**config.mk**
```make
export PLATFORM = ihp-sg13g2
export DESIGN_NAME = satalnk_txsched
export DESIGN_NICKNAME = d
export VERILOG_FILES = /design/src/rtl/satalnk_txsched.sv
export SDC_FILE = /design/constraint.sdc
export NUM_CORES = 1
export LEC_CHECK = 0
export ABC_AREA = 0
export ABC_CLOCK_PERIOD_IN_PS = 1600
export BUFFER_PORTS_ARGS = -buffer_cell sg13g2_buf_2
export CORE_MARGIN = 30
export CORE_UTILIZATION = 50
export DETAILED_ROUTE_END_ITERATION = 8
export PLACE_DENSITY_LB_ADDON = 0.2
export RECOVER_POWER = 25
export SLEW_MARGIN = 5
export SYNTH_ARGS = -nofsm -noshare
export SYNTH_HDL_FRONTEND = slang
export SYNTH_SLANG_ARGS = --single-unit
```
**constraint.sdc**
```tcl
create_clock -name i_clk -period 1.6 [get_ports i_clk]
set_input_delay 0.4 -clock i_clk [delete_from_list [all_inputs] [get_ports i_clk]]
set_output_delay 0.4 -clock i_clk [all_outputs]
set_load 0.03 [all_outputs]
```
**src/rtl/satalnk_txsched.sv**
```systemverilog
`default_nettype none
// ============================================================================
// Module   : satalnk_txsched
// Purpose  : Transmit-side link-layer dword scheduler. Arbitrates the single
//            PHY TX dword slot between upstream link traffic, periodic ALIGN
//            pairs and (optionally) CONT compression of repeated primitives.
// Ports    : i_clk, i_reset        - clock, synchronous active-high reset
//            i_valid/o_ready       - upstream dword handshake
//            i_primitive, i_data   - upstream dword and its primitive flag
//            o_valid/i_ready       - PHY dword handshake
//            o_primitive, o_data   - registered output dword
// Options  : SATA_CONT_EN - when defined, repeated primitives are compressed
//            into X X CONT junk junk ... using a Galois LFSR
//            (x^32+x^22+x^2+x+1) for the junk dwords.
// Revision : 1.0 - initial release
// ============================================================================
module satalnk_txsched #(
  parameter logic [32:0] P_CONT           = 33'h17caa9999,
  parameter logic [32:0] P_ALIGN          = 33'h1bc4a4a7b,
  parameter int unsigned P_ALIGN_INTERVAL = 254,
  parameter logic [31:0] P_LFSR_SEED      = 32'hffffffff
) (
  input  logic        i_clk,
  input  logic        i_reset,
  input  logic        i_valid,
  output logic        o_ready,
  input  logic        i_primitive,
  input  logic [31:0] i_data,
  output logic        o_valid,
  input  logic        i_ready,
  output logic        o_primitive,
  output logic [31:0] o_data
);

  localparam logic [15:0] c_interval = 16'(P_ALIGN_INTERVAL);

  logic [1:0]  r_align_pending;
  logic [15:0] r_align_cnt;

  logic        w_load_en;
  logic        w_accept;
  logic        w_up_is_align;
  logic [15:0] w_cnt_inc;
  logic        w_interval_hit;
  logic        w_sub_prim;
  logic [31:0] w_sub_data;

  // The output register may take a new dword when empty or being drained.
  assign w_load_en      = !o_valid || i_ready;
  assign o_ready        = w_load_en && (r_align_pending == 2'd0) && !i_reset;
  assign w_accept       = i_valid && o_ready;
  assign w_up_is_align  = ({i_primitive, i_data} == P_ALIGN);
  assign w_cnt_inc      = r_align_cnt + 16'd1;
  assign w_interval_hit = (w_cnt_inc == c_interval);

`ifdef SATA_CONT_EN
  localparam logic [31:0] c_lfsr_taps = 32'h0040_0007;

  logic [1:0]  r_rep_cnt;
  logic        r_cont_active;
  logic [31:0] r_lfsr;
  logic [31:0] r_last_prim;
  logic [31:0] w_lfsr_next;
  logic        w_same_prim;

  assign w_lfsr_next = {r_lfsr[30:0], 1'b0} ^ (r_lfsr[31] ? c_lfsr_taps : 32'h0);
  // A repeat only counts against a primitive loaded since the last
  // data/ALIGN; r_rep_cnt==0 means no primitive is being tracked.
  assign w_same_prim = i_primitive && (r_rep_cnt != 2'd0) && (i_data == r_last_prim);

  always_comb begin
    w_sub_prim = i_primitive;
    w_sub_data = i_data;
    if (w_same_prim) begin
      if (r_cont_active) begin
        w_sub_prim = 1'b0;
        w_sub_data = w_lfsr_next;
      end else if (r_rep_cnt == 2'd2) begin
        w_sub_prim = P_CONT[32];
        w_sub_data = P_CONT[31:0];
      end
    end
  end

  always_ff @(posedge i_clk) begin
    if (i_reset) begin
      r_rep_cnt     <= 2'd0;
      r_cont_active <= 1'b0;
      r_lfsr        <= P_LFSR_SEED;
      r_last_prim   <= 32'h0;
    end else if (w_load_en) begin
      // ALIGN ends a CONT run at the receiver, and data breaks repetition.
      if ((r_align_pending != 2'd0) || (w_accept && (w_up_is_align || !i_primitive))) begin
        r_rep_cnt     <= 2'd0;
        r_cont_active <= 1'b0;
      end else if (w_accept) begin
        if (w_same_prim) begin
          if (r_cont_active) begin
            r_lfsr <= w_lfsr_next;
          end else if (r_rep_cnt == 2'd2) begin
            r_cont_active <= 1'b1;
          end else begin
            r_rep_cnt <= r_rep_cnt + 2'd1;
          end
        end else begin
          r_rep_cnt     <= 2'd1;
          r_cont_active <= 1'b0;
          r_last_prim   <= i_data;
        end
      end
    end
  end
`else
  // Compression disabled: primitives pass through untouched.
  logic w_unused_cfg;
  assign w_unused_cfg = ^{P_CONT, P_LFSR_SEED};
  assign w_sub_prim   = i_primitive;
  assign w_sub_data   = i_data;
`endif

  always_ff @(posedge i_clk) begin
    if (i_reset) begin
      o_valid         <= 1'b0;
      o_primitive     <= 1'b0;
      o_data          <= 32'h0;
      r_align_pending <= 2'd2;
      r_align_cnt     <= 16'd0;
    end else if (w_load_en) begin
      if (r_align_pending != 2'd0) begin
        o_valid         <= 1'b1;
        o_primitive     <= P_ALIGN[32];
        o_data          <= P_ALIGN[31:0];
        r_align_pending <= r_align_pending - 2'd1;
      end else if (w_accept) begin
        o_valid <= 1'b1;
        if (w_up_is_align) begin
          // Upstream ALIGN does not advance the spacing counter.
          o_primitive <= P_ALIGN[32];
          o_data      <= P_ALIGN[31:0];
        end else begin
          o_primitive <= w_sub_prim;
          o_data      <= w_sub_data;
          if (w_interval_hit) begin
            r_align_cnt     <= 16'd0;
            r_align_pending <= 2'd2;
          end else begin
            r_align_cnt <= w_cnt_inc;
          end
        end
      end else begin
        o_valid <= 1'b0;
      end
    end
  end

endmodule
`default_nettype wire

```
Yosys cells after proc, flatten, opt, wreduce, memory -nomap -nowiden:

Cells that the tools add are included.

* memory bits (writable): 0
* bits in latches: 0
* bits in read-only memories: 0
* memories: 0
* flip-flop bits (word level): 52

* muxes and demuxes: 13
* $mul: 0
* order comparisons: 0
* div/mod/pow operators: 0
* reductions and logical operators: 13
* shift-type cells: 0
* bitwise gates (word level): 2
* add/sub/neg operators: 2
* equality and inequality tests: 3

Operators with widths (count)
* 32-bit two-way mux: 3
* 33-bit == test (second input constant): 1
* 16-bit by 1-bit adder with 16-bit output (second input constant): 1
* 16-bit by 8-bit == test with 1-bit output (second input constant): 1
* 16-bit two-way mux: 1
* 2-bit two-way mux: 4
* 4-bit AND reduction: 2
* 2-bit nonzero test: 3
* 1-bit two-way mux: 5
* 1-bit logical AND: 3
* 1-bit zero test: 2
* 2-bit zero test: 1
* 2-bit by 1-bit inequality test with 1-bit output (second input constant): 1
* 1-bit inverter: 2
* 2-bit AND reduction: 1
* 2-bit by 1-bit subtractor with 2-bit output (second input constant): 1
* 1-bit logical OR: 1

Logic depth before layout (Yosys ltp):

Gate-level depths: netlist (run 1).

* depth after elaboration: 7
* mapped depth: 8
* mapped depth without buffers: 6

Worst setup path after synthesis (run 1):

Ideal clock, no wire load.

* path type: input port to flip-flop
* start: input i_ready
* end: register r_align_cnt[15]
* required time: 1.478 ns
* stages on the path: 8
* setup slack: 0.133 ns
* arrival time: 1.345 ns
* cell sequence: nand2b_1 > nand3_1 > buf_2 > or2_1 > a21o_1 > buf_4 > nor4_2 > mux2_1

* word-level cells in the longest chain between the ends: 5

RTL lines
* start, declared: RTL line 30 `input logic i_ready,`
* 1-bit logical OR *: RTL line 49 `assign w_load_en = !o_valid || i_ready;`
* 1-bit logical AND (2 in series): RTL line 50 `assign o_ready = w_load_en && (r_align_pending == 2'd0) && !i_reset;`
* 1-bit logical AND: RTL line 51 `assign w_accept = i_valid && o_ready;`
* 4-bit AND reduction (no line) *
* end signal, assigned: RTL line 147 `r_align_cnt <= w_cnt_inc;`
* end, declared: RTL line 38 `logic [15:0] r_align_cnt;`

Every way passes the cells marked *; elsewhere a longest branch is shown, timed or not.
A chain may end at the register's enable or synchronous reset.

Worst setup path in the final report (run 1):

* start: register r_align_cnt[3]
* end: register r_align_cnt[7]

* word-level cells in the longest chain between the ends: 3

RTL lines
* 16-bit by 1-bit adder with 16-bit output *: RTL line 53 `assign w_cnt_inc = r_align_cnt + 16'd1;`
* 16-bit by 8-bit == test with 1-bit output: RTL line 54 `assign w_interval_hit = (w_cnt_inc == c_interval);`
* 16-bit two-way mux *: RTL line 143 `if (w_interval_hit) begin`

Marks and branches as above.

==> results by group, run 1 <==
Outcome
  • Outcome: finished, final reports clean

STA
  • Achievable frequency: 676 MHz
  • Total negative setup slack: 0 ns
  • Period Utilization, post-route: slightly above 90%
  • Slew margin rel.: 90.2%
  • RSZ-0062 raised after global routing: false
  • Clk_skew: around 0.0021 ns
  • Fin Hold WS: 0.307 ns
  • Final max-slew violation count: 0
  • Slew at the pin with the worst max-slew slack: 0.245 ns
  • Final Critical Period: 1.48 ns
  • Hold Vio Cnt, Final: 0
  • Final setup viols: 0
  • Max-fanout violation count: 0

Global routing
  • Wire length of the first global-routing pass: approximately 16 mm
  • Largest net degree at the start of global routing: 9
  • Total GRT Usage: 5.79%
  • Initial antenna violation count: 0
  • GR Overflow Total: 0
  • Vias in the first global route: 2390

Setup path
  • R2R setup slack: 0.12 ns
  • R2R cell count: 7
  • Crit-path max FO: 8
  • Crit start category: flop
  • CP Data Arrival Time: roughly 1.6 ns
  • Worst endpoint required time: 1.72 ns
  • WS Path Type: flop to flop
  • Start of the worst register-to-register path: r_align_cnt[3]$_SDFFE_PP0P_
  • Crit Reg-Reg Endpoint: r_align_cnt[7]$_SDFFE_PP0P_
  • CP endpoint kind: flop

Final layout
  • Layout net count: 470
  • Share of cells above drive strength 1: 17.5%
  • Multi-input gate area: 1930 um^2
  • Commonest non-fill, non-tap cell in the layout: nor2_1
  • Fill count: about 490
  • Final non-filler cell total: 435
  • P&R area growth vs syn: 25.7%
  • # diodes: 0
  • Storage element area: 2550 um^2
  • Most frequent cells in the layout: nor2_1 (65), buf_2 (58), dfrbpq_1 (52), tiehi (52), buf_1 (44)

Synth
  • FF+latch count, synth: 52
  • Post-Syn Area: 4730 um^2
  • Post-synth top area share: 53.9%
  • Seq/Total Area, Yosys: a little over half
  • Synth cell types: 35
  • Primary FF master, synth: dfrbpq_1
  • Syn Inst Count: between 200 and 300
  • Leading post-synthesis cells by cell area: dfrbpq_1 (54%), nor2_1 (10%), nor3_1 (4.4%), a22oi_1 (4.4%), mux2_1 (2.7%)
  • Synth area leader: dfrbpq_1
  • Yosys warning total: 1
  • Syn_area_per_cell: 16.6 um^2

Detailed routing
  • Metal3 Wirelength: 4.49 mm
  • Metal4 Routed Length: 61 um
  • Wl on Metal2: 5.80 mm
  • Final WL: slightly above 10 mm
  • DRT antenna net count: 0
  • DRC: 0
  • Iter 0 DRT Violations: 131
  • Via/cell ratio: 5.33
  • DR vias: about 2.3k
  • Routed length per instance: 23.8 um
  • Drt first pass iters: 4

Floorplan
  • Die W: 157 um
  • Initial core utilization: between 50% and 60%
  • # IOs: a little over 70
  • Core footprint: 9160 um^2
  • Die span in y: 157 um
  • # rows: 25
  • # Taps: 0
  • Die area: 24700 um^2

Worst hold path
  • Min-Delay Startpoint: o_data[14]$_SDFFE_PP0P_
  • Hold WC Path Type: flop to flop
  • Hold path cells: 2
  • Hold path endpoint: o_data[14]$_SDFFE_PP0P_

Clocking
  • Clk root buf: buf_4
  • TritonCTS clock tree: done
  • H-tree Lvls: 3
  • Post-CTS Hold Buffers: 0
  • Clk sink count: 52
  • CTS max path bufs: 2
  • Inserted Clock Buffers: 9
  • Clock transition at path regs: 0.05 ns
  • Setup bufs post-CTS: 0
  • Worst-Skew Late Latency: 0.23 ns

Placed design
  • Placer congestion estimate: 0.548
  • PortBufs: 71
  • DP Cell Count: roughly 420
  • Final HPWL DP: 8.52 mm

Power
  • Total power: around 2600 uW
  • Worst vdd ir: 0.00385 V
  • Pwr/cell area: 444 nW/um^2
  • Leakage power: 0.224 uW

Flow run
  • MaxCap Viol Count: 0
==> how the worst max path moves through the flow <==
stage,from,to,slack [ns],cells past startpoint
detailed placement,i_data[3],r_align_cnt[11]$_SDFFE_PP0P_,-0.08,8
global placement,i_data[3],r_align_cnt[14]$_SDFFE_PP0P_,-0.06,8
finish,r_align_cnt[3]$_SDFFE_PP0P_,r_align_cnt[7]$_SDFFE_PP0P_,0.12,7
CTS,r_align_cnt[3]$_SDFFE_PP0P_,r_align_cnt[7]$_SDFFE_PP0P_,0.08,6
global route,r_align_cnt[3]$_SDFFE_PP0P_,r_align_cnt[7]$_SDFFE_PP0P_,0.008,7
floorplan,i_ready,r_align_cnt[15]$_SDFFE_PP0P_,0.13,8
==> power breakdown <==
part           internal (uW)  switching, uW
Combinational            103            189
Clock                    215            286
Sequential              1820           21.2
==> registers in the layout, indices dropped and copies added, names as in the netlist <==
name             cells
r_align_cnt         16
r_align_pending      2
o_valid              1
o_primitive          1
o_data              32
==> Yosys cell counts, types with 2 or more instances <==
| cell type | instances |
|---|---|
| a21oi_1 | 13 |
| a22oi_1 | 19 |
| and2_1 | 7 |
| and4_1 | 2 |
| buf_1 | 11 |
| buf_4 | 2 |
| buf_8 | 3 |
| dfrbpq_1 | 52 |
| inv_1 | 12 |
| mux2_1 | 7 |
| nand2_1 | 11 |
| nand2b_1 | 8 |
| nand3_1 | 4 |
| nand3b_1 | 2 |
| nand4_1 | 5 |
| nor2_1 | 65 |
| nor2b_1 | 7 |
| nor3_1 | 23 |
| nor4_1 | 7 |
| o21ai_1 | 7 |
| or2_1 | 2 |
| or4_1 | 3 |
==> final cells by class <==
class	instances	share of cell area (%)
Sequential cell	52	42.9
Clock buffer	9	2.20
Multi-Input combinational cell	203	32.5
Inverter	12	1.10
Timing Repair Buffer	103	14.6
Clock inverter	4	0.367
Tie cell	52	6.35
==> critical path, stage by stage, from the launching register on <==
cell and delay, ns:
dfrbpq_1 0.23, nand4_1 0.24, or4_1 0.27, mux2_2 0.18, nand2_2 0.13, buf_1 0.13, a22oi_1 0.09, a21oi_1 0.08
==> logic make-up after synthesis <==
kind of cell              after synthesis  synth area share (%)
other                                   1                 0.154
DFF                                    52                  53.9
AOI/OAI and AO/OA                      41                  8.78
buffers and inverters                  29                  5.38
xor gates and xnor gates                1                 0.307
muxes                                   8                  3.11
and+or+nand+nor                       153                  28.4
==> per-layer routing <==
| layer | share of wire (%) | up-vias | global-route usage, % |
|---|---|---|---|
| Metal5 | 0 | - | 0 |
| Metal4 | 0.59 | 0 | 0 |
| Metal3 | 43 | 19 | 8.86 |
| Metal2 | 56 | 1035 | 15.0 |
| Metal1 | - | 1263 | - |
==> what timing repair did <==
item	in CTS	in global routing
endpoints found under the hold margin	0	0
gates resized for setup	0	1
setup endpoints to repair	0	2
==> per-stage QoR <==
stage	instance area [um^2]	setup WS [ns]	util, %
finish	5940	0.120	64.8
global route	5940	0.00752	64.8
CTS	5960	0.0825	65.0
detailed placement	5810	-0.0784	63.4
global placement	5810	-0.0554	63.4
floorplan	5100	0.133	-
No activity file was read; power rests on OpenSTA's default activity.
==> run 2: changes to the inputs <==
- CORE_UTILIZATION: 50 -> 45
- SETUP_SLACK_MARGIN: unset -> 0.05
==> run 2 against run 1 <==
Against the previous run:
- hold slack better by 0.0022 ns
- first-iteration DRC count is 11% lower
- critical path type is now input port to output pin
- largest power group unchanged
- flip-flop and latch count did not move
- highest routed layer unchanged
==> results by group, run 2 (synthesis results as in run 1) <==
Outcome
  • Outcome: finished, final reports clean

Power
  • Worst vdd ir: ~0.0043 V
  • Leakage power: 0.299 uW
  • Switching Fraction: 18.6%
  • Seq pwr share: 70.2%
  • Internal power: 2140 uW
  • Comb pwr share: 11.0%
  • Clock power frac: 18.8%
  • Net switching power: between 400 and 500 uW
  • Pwr/cell area: 445 nW/um^2

Setup path
  • Crit Reg-Reg Endpoint: r_align_cnt[1]$_SDFFE_PP0P_
  • Crit start category: input port
  • R2R cell count: 7
  • CP endpoint kind: output pin
  • R2R setup slack: 0.20 ns
  • CP Data Arrival Time: 1.05 ns
  • WS Path Type: input port to output pin
  • Worst endpoint required time: 1.20 ns
  • Start of the worst register-to-register path: r_align_cnt[2]$_SDFFE_PP0P_
  • Crit-path max FO: 4

Final layout
  • Layout net count: 467
  • Most frequent cells in the layout: nor2_1 (65), buf_2 (56), dfrbpq_1 (52), tiehi (52), buf_1 (43)
  • # diodes: 0
  • Final Cell Area: 5900 um^2
  • Multi-input gate area: 1920 um^2
  • Largest registers: o_data (32), r_align_cnt (16), r_align_pending (2)
  • Commonest non-fill, non-tap cell in the layout: nor2_1
  • Number of flip-flops under the largest register name: 32
  • P&R area growth vs syn: 24.9%
  • Storage element area: 2550 um^2
  • Most flops, register: o_data
  • Share of cells above drive strength 1: between 15 and 20%
  • Fill count: about 630

Flow run
  • MaxCap Viol Count: 0

Floorplan
  • Die W: 162 um
  • # IOs: 72
  • Die area: 26400 um^2
  • Die span in y: 162 um
  • # rows: 27
  • Core footprint: 10400 um^2
  • # Taps: 0
  • Initial core utilization: between 40% and 50%

Detailed routing
  • DRT antenna net count: 0
  • Via/cell ratio: about 5.3
  • Routed length per instance: 23.9 um
  • DRC: 0
  • DR vias: 2269
  • Final WL: 10.3 mm
  • Drt first pass iters: 4
  • Iter 0 DRT Violations: 116

STA
  • Slew at the pin with the worst max-slew slack: 0.307 ns
  • Final max-slew violation count: 0
  • Slew margin rel.: 87.8%
  • RSZ-0062 raised after global routing: false
  • Final setup viols: 0
  • Final Critical Period: ~1.4 ns
  • Achievable frequency: 691 MHz
  • Max-fanout violation count: 0
  • Clk_skew: 0.00424 ns
  • Hold Vio Cnt, Final: 0
  • Fin worst setup slack: 0.153 ns
  • Period Utilization, post-route: between 90% and 100%

Worst hold path
  • Min-Delay Startpoint: o_data[2]$_SDFFE_PP0P_
  • Hold path cells: 2
  • Hold path endpoint: o_data[2]$_SDFFE_PP0P_
  • Hold WC Path Type: flop to flop

Global routing
  • Wire length of the first global-routing pass: 15.6 mm
  • GR Overflow Total: 0
  • Vias in the first global route: 2364
  • Largest net degree at the start of global routing: 9
  • Total GRT Usage: 5.36%
  • Initial antenna violation count: 0

Clocking
  • Clk root buf: buf_4
  • CTS max path bufs: 2
  • Clk sink count: 52
  • Worst-Skew Late Latency: 0.23 ns
  • H-tree Lvls: 3
  • Clock transition at path regs: 0.05 ns
  • Inserted Clock Buffers: 9
  • TritonCTS clock tree: done

Placed design
  • PortBufs: 71
  • Placement Cell Area: between 5000 and 6000 um^2
  • Pre-CTS setup slack: -0.0114 ns
  • Placer congestion estimate: 0.518
  • Final HPWL DP: 8.53 mm
## run 2: changes by cell type in the layout (fill, tap and decap cells not counted), sizes merged
cell and delta:
buf -3
## run 2: metal layers
metal | vias to the layer above | global-route usage (%) | routed length, um
Metal1 | 1260 | - | -
Metal2 | 989 | 14.1 | 5900
Metal3 | 20 | 7.99 | 4350
Metal4 | 0 | 0 | 99
Metal5 | - | 0 | 0
## run 2: how the worst max path moves through the flow
stage	startpoint	endpoint
after CTS	i_ready	o_ready
final	i_ready	o_ready
after detailed placement	i_data[3]	r_align_cnt[4]$_SDFFE_PP0P_
after floorplan	i_ready	r_align_cnt[15]$_SDFFE_PP0P_
after global placement	i_data[3]	r_align_cnt[4]$_SDFFE_PP0P_
after global routing	i_ready	o_ready
## run 2: critical path: stages
cell and delay (ns):
buf_1 0.06, nand2b_1 0.08, buf_1 0.10, and2_1 0.12
nor2b_1 0.14, buf_2 0.14
## run 2: through the flow
stage	setup TNS [ns]	total power (uW)	hold WS, ns	util, %	instances
after floorplan	0	2040	0.296	-	336
final	0	2630	0.309	56.6	432
after CTS	0	2660	0.311	56.9	432
after global placement	-0.00194	2160	0.291	55.5	419
after detailed placement	-0.0326	2170	0.297	55.5	419
after global routing	0	2720	0.324	56.6	432
## run 2: final cells by class
type	instances	area share (%)
multi-input cells	203	32.5
repair buffers	100	14.3
tie cells	52	6.39
inverters	12	1.11
clock buffers	9	2.21
clock inverters	4	0.369
flip-flops and latches	52	43.1
## run 2: power groups by stage
stage               logic, uW  registers, uW  clock network, uW
floorplan                 119           1920                  0
global placement          294           1870                  0
detailed placement        297           1870                  0
CTS                       298           1850                516
global route              318           1850                555
finish                    288           1850                495
## run 2: what timing repair did
item | in CTS | in global routing
resized for setup | 0 | 1
setup endpoints to repair | 0 | 1
endpoints found under the hold margin | 0 | 0
setup buffers | 0 | 0
hold buffers | 0 | 0
==> run 3: changes to the inputs <==
- CAP_MARGIN: unset -> 20
- RECOVER_POWER: 25 -> unset
==> run 3 against run 2 <==
Against the previous run:
- total power grew 0.36%
- final area grew 0.61%
- non-clock buffer count is the same
- die area is the same
- hold slack gained 0.00064 ns
- clock power is essentially flat
- wire length grew 0.33%
- critical endpoint unchanged
- critical path type unchanged
- core utilization grew 0.35 points
==> results by group, run 3 (synthesis results as in run 1) <==
Worst hold path
  • Hold WC Path Type: flop to flop
  • Min-Delay Startpoint: o_data[11]$_SDFFE_PP0P_

Final layout
  • P&R area growth vs syn: 25.7%
  • Most frequent cells in the layout: buf_2 (76), nor2_1 (65), dfrbpq_1 (52), tiehi (52)
  • Commonest non-fill, non-tap cell in the layout: buf_2
  • Final Cell Area: just under 6000 um^2
  • Largest registers: o_data (32), r_align_cnt (16), r_align_pending (2)
  • Share of cells above drive strength 1: around 22%
  • # diodes: 0
  • Layout net count: 467
  • Most flops, register: o_data
  • Number of flip-flops under the largest register name: 32
  • Final non-filler cell total: approximately 430

Clocking
  • CTS max path bufs: 2
  • TritonCTS clock tree: done
  • Post-CTS Hold Buffers: 0
  • Clk sink count: 52
  • H-tree Lvls: 3
  • Setup bufs post-CTS: 0
  • Worst-Skew Late Latency: 0.23 ns
  • Clk root buf: buf_4
  • Clock transition at path regs: 0.05 ns
  • Inserted Clock Buffers: 9

Placed design
  • DP Cell Count: 419
  • Placer congestion estimate: 0.518
  • PortBufs: 71
  • Pre-CTS setup slack: -0.0114 ns
  • Placement Cell Area: 5790 um^2
  • Final HPWL DP: about 8.5 mm

Setup path
  • Crit start category: input port
  • Worst endpoint required time: between 1 and 1.5 ns
  • CP endpoint kind: output pin
  • CP endpoint: o_ready
  • CP Data Arrival Time: 1.04 ns
  • R2R setup slack: 0.19 ns
  • Start of the worst register-to-register path: r_align_cnt[2]$_SDFFE_PP0P_
  • Crit Reg-Reg Endpoint: r_align_cnt[1]$_SDFFE_PP0P_
  • R2R cell count: 7
  • WS Path Type: input port to output pin
  • Setup crit start: i_ready
  • Crit-path max FO: 4

Power
  • Seq pwr share: between 70% and 80%
  • Total power: between 2000 and 3000 uW
  • Net switching power: about 490 uW
  • Worst vdd ir: 0.00543 V
  • Clock power frac: 18.8%
  • Leakage power: 0.299 uW
  • Switching Fraction: a little under a fifth
  • Comb pwr share: approximately 11%
  • Pwr/cell area: 444 nW/um^2
  • Internal power: roughly 2100 uW

Floorplan
  • Die area: between 20000 and 30000 um^2
  • Die span in y: 162 um
  • Core footprint: between 10000 and 15000 um^2
  • # Taps: 0
  • # rows: 27
  • Die W: approximately 160 um
  • Initial core utilization: between 40% and 50%
  • # IOs: 72

Detailed routing
  • DRT antenna net count: 0
  • Wl on Metal2: 5.91 mm
  • Metal3 Wirelength: 4.38 mm
  • Final WL: 10.4 mm
  • DRC: 0
  • Iter 0 DRT Violations: about 120
  • DR vias: 2272
  • Via/cell ratio: 5.26
  • Drt first pass iters: 4
  • Routed length per instance: 24.0 um
  • Metal4 Routed Length: around 90 um

Global routing
  • Vias in the first global route: approximately 2.4k
  • Initial antenna violation count: 0
  • GR Overflow Total: 0
  • Total GRT Usage: 5.36%
  • Wire length of the first global-routing pass: around 16 mm
  • Largest net degree at the start of global routing: 9

STA
  • Fin worst setup slack: 0.157 ns
  • RSZ-0062 raised after global routing: false
  • Hold Vio Cnt, Final: 0
  • Final Critical Period: 1.44 ns
  • Max-fanout violation count: 0
  • Fin Hold WS: 0.310 ns
  • Clk_skew: 0.00400 ns
  • Period Utilization, post-route: between 90% and 100%
  • Slew margin rel.: 87.8%
  • Achievable frequency: ~690 MHz
  • Final setup viols: 0
  • Slew at the pin with the worst max-slew slack: 0.306 ns
  • Final max-slew violation count: 0

Outcome
  • Outcome: finished, final reports clean

Flow run
  • MaxCap Viol Count: 0
[run 3: repair_timing]
item	in CTS	in global routing
hold endpoints to repair	0	0
gates resized for setup	0	1
setup endpoints to repair	0	1
[run 3: layer usage]
metal | vias up | GRT usage, % | share of wire (%)
Metal5 | - | 0 | 0
Metal4 | 0 | 0 | 0.85
Metal1 | 1260 | - | -
Metal2 | 996 | 14.1 | 57
Metal3 | 16 | 7.99 | 42
[run 3: worst min-delay path by stage]
stage | depth (start not counted) | slack [ns] | endpoint
after global routing | 2 | 0.33 | o_data[2]$_SDFFE_PP0P_
after CTS | 2 | 0.31 | o_data[11]$_SDFFE_PP0P_
final | 2 | 0.31 | o_data[11]$_SDFFE_PP0P_
after floorplan | 2 | 0.30 | r_align_cnt[5]$_SDFFE_PP0P_
after global placement | 2 | 0.29 | o_data[24]$_SDFFE_PP0P_
after detailed placement | 2 | 0.30 | o_data[11]$_SDFFE_PP0P_
[run 3: power groups by stage]
stage / logic (uW) / clock network (uW) / registers [uW]
floorplan: 119 / 0 / 1920
global placement: 294 / 0 / 1870
detailed placement: 297 / 0 / 1870
CTS: 298 / 516 / 1850
global route: 326 / 555 / 1850
finish: 296 / 496 / 1850
[run 3: per-stage QoR]
| step | setup TNS, ns | utilization, % |
|---|---|---|
| final | 0 | 56.9 |
| after global routing | 0 | 56.9 |
| after CTS | 0 | 56.9 |
| after detailed placement | -0.0326 | 55.5 |
| after global placement | -0.00194 | 55.5 |
| after floorplan | 0 | - |
[run 3: critical path, stage by stage]
cell	delay, ns
buf_2	0.06
nand2b_1	0.08
buf_1	0.11
and2_1	0.12
nor2b_1	0.14
buf_2	0.14
[run 3: layout make-up]
| type | count | area [um^2] |
|---|---|---|
| Timing Repair Buffer | 100 | 880 |
| Multi-Input combinational cell | 203 | 1920 |
| Sequential cell | 52 | 2550 |
| Clock buffer | 9 | 131 |
| Clock inverter | 4 | 21.8 |
| Fill cell | 615 | 4490 |
| Inverter | 12 | 65.3 |
| Tie cell | 52 | 377 |
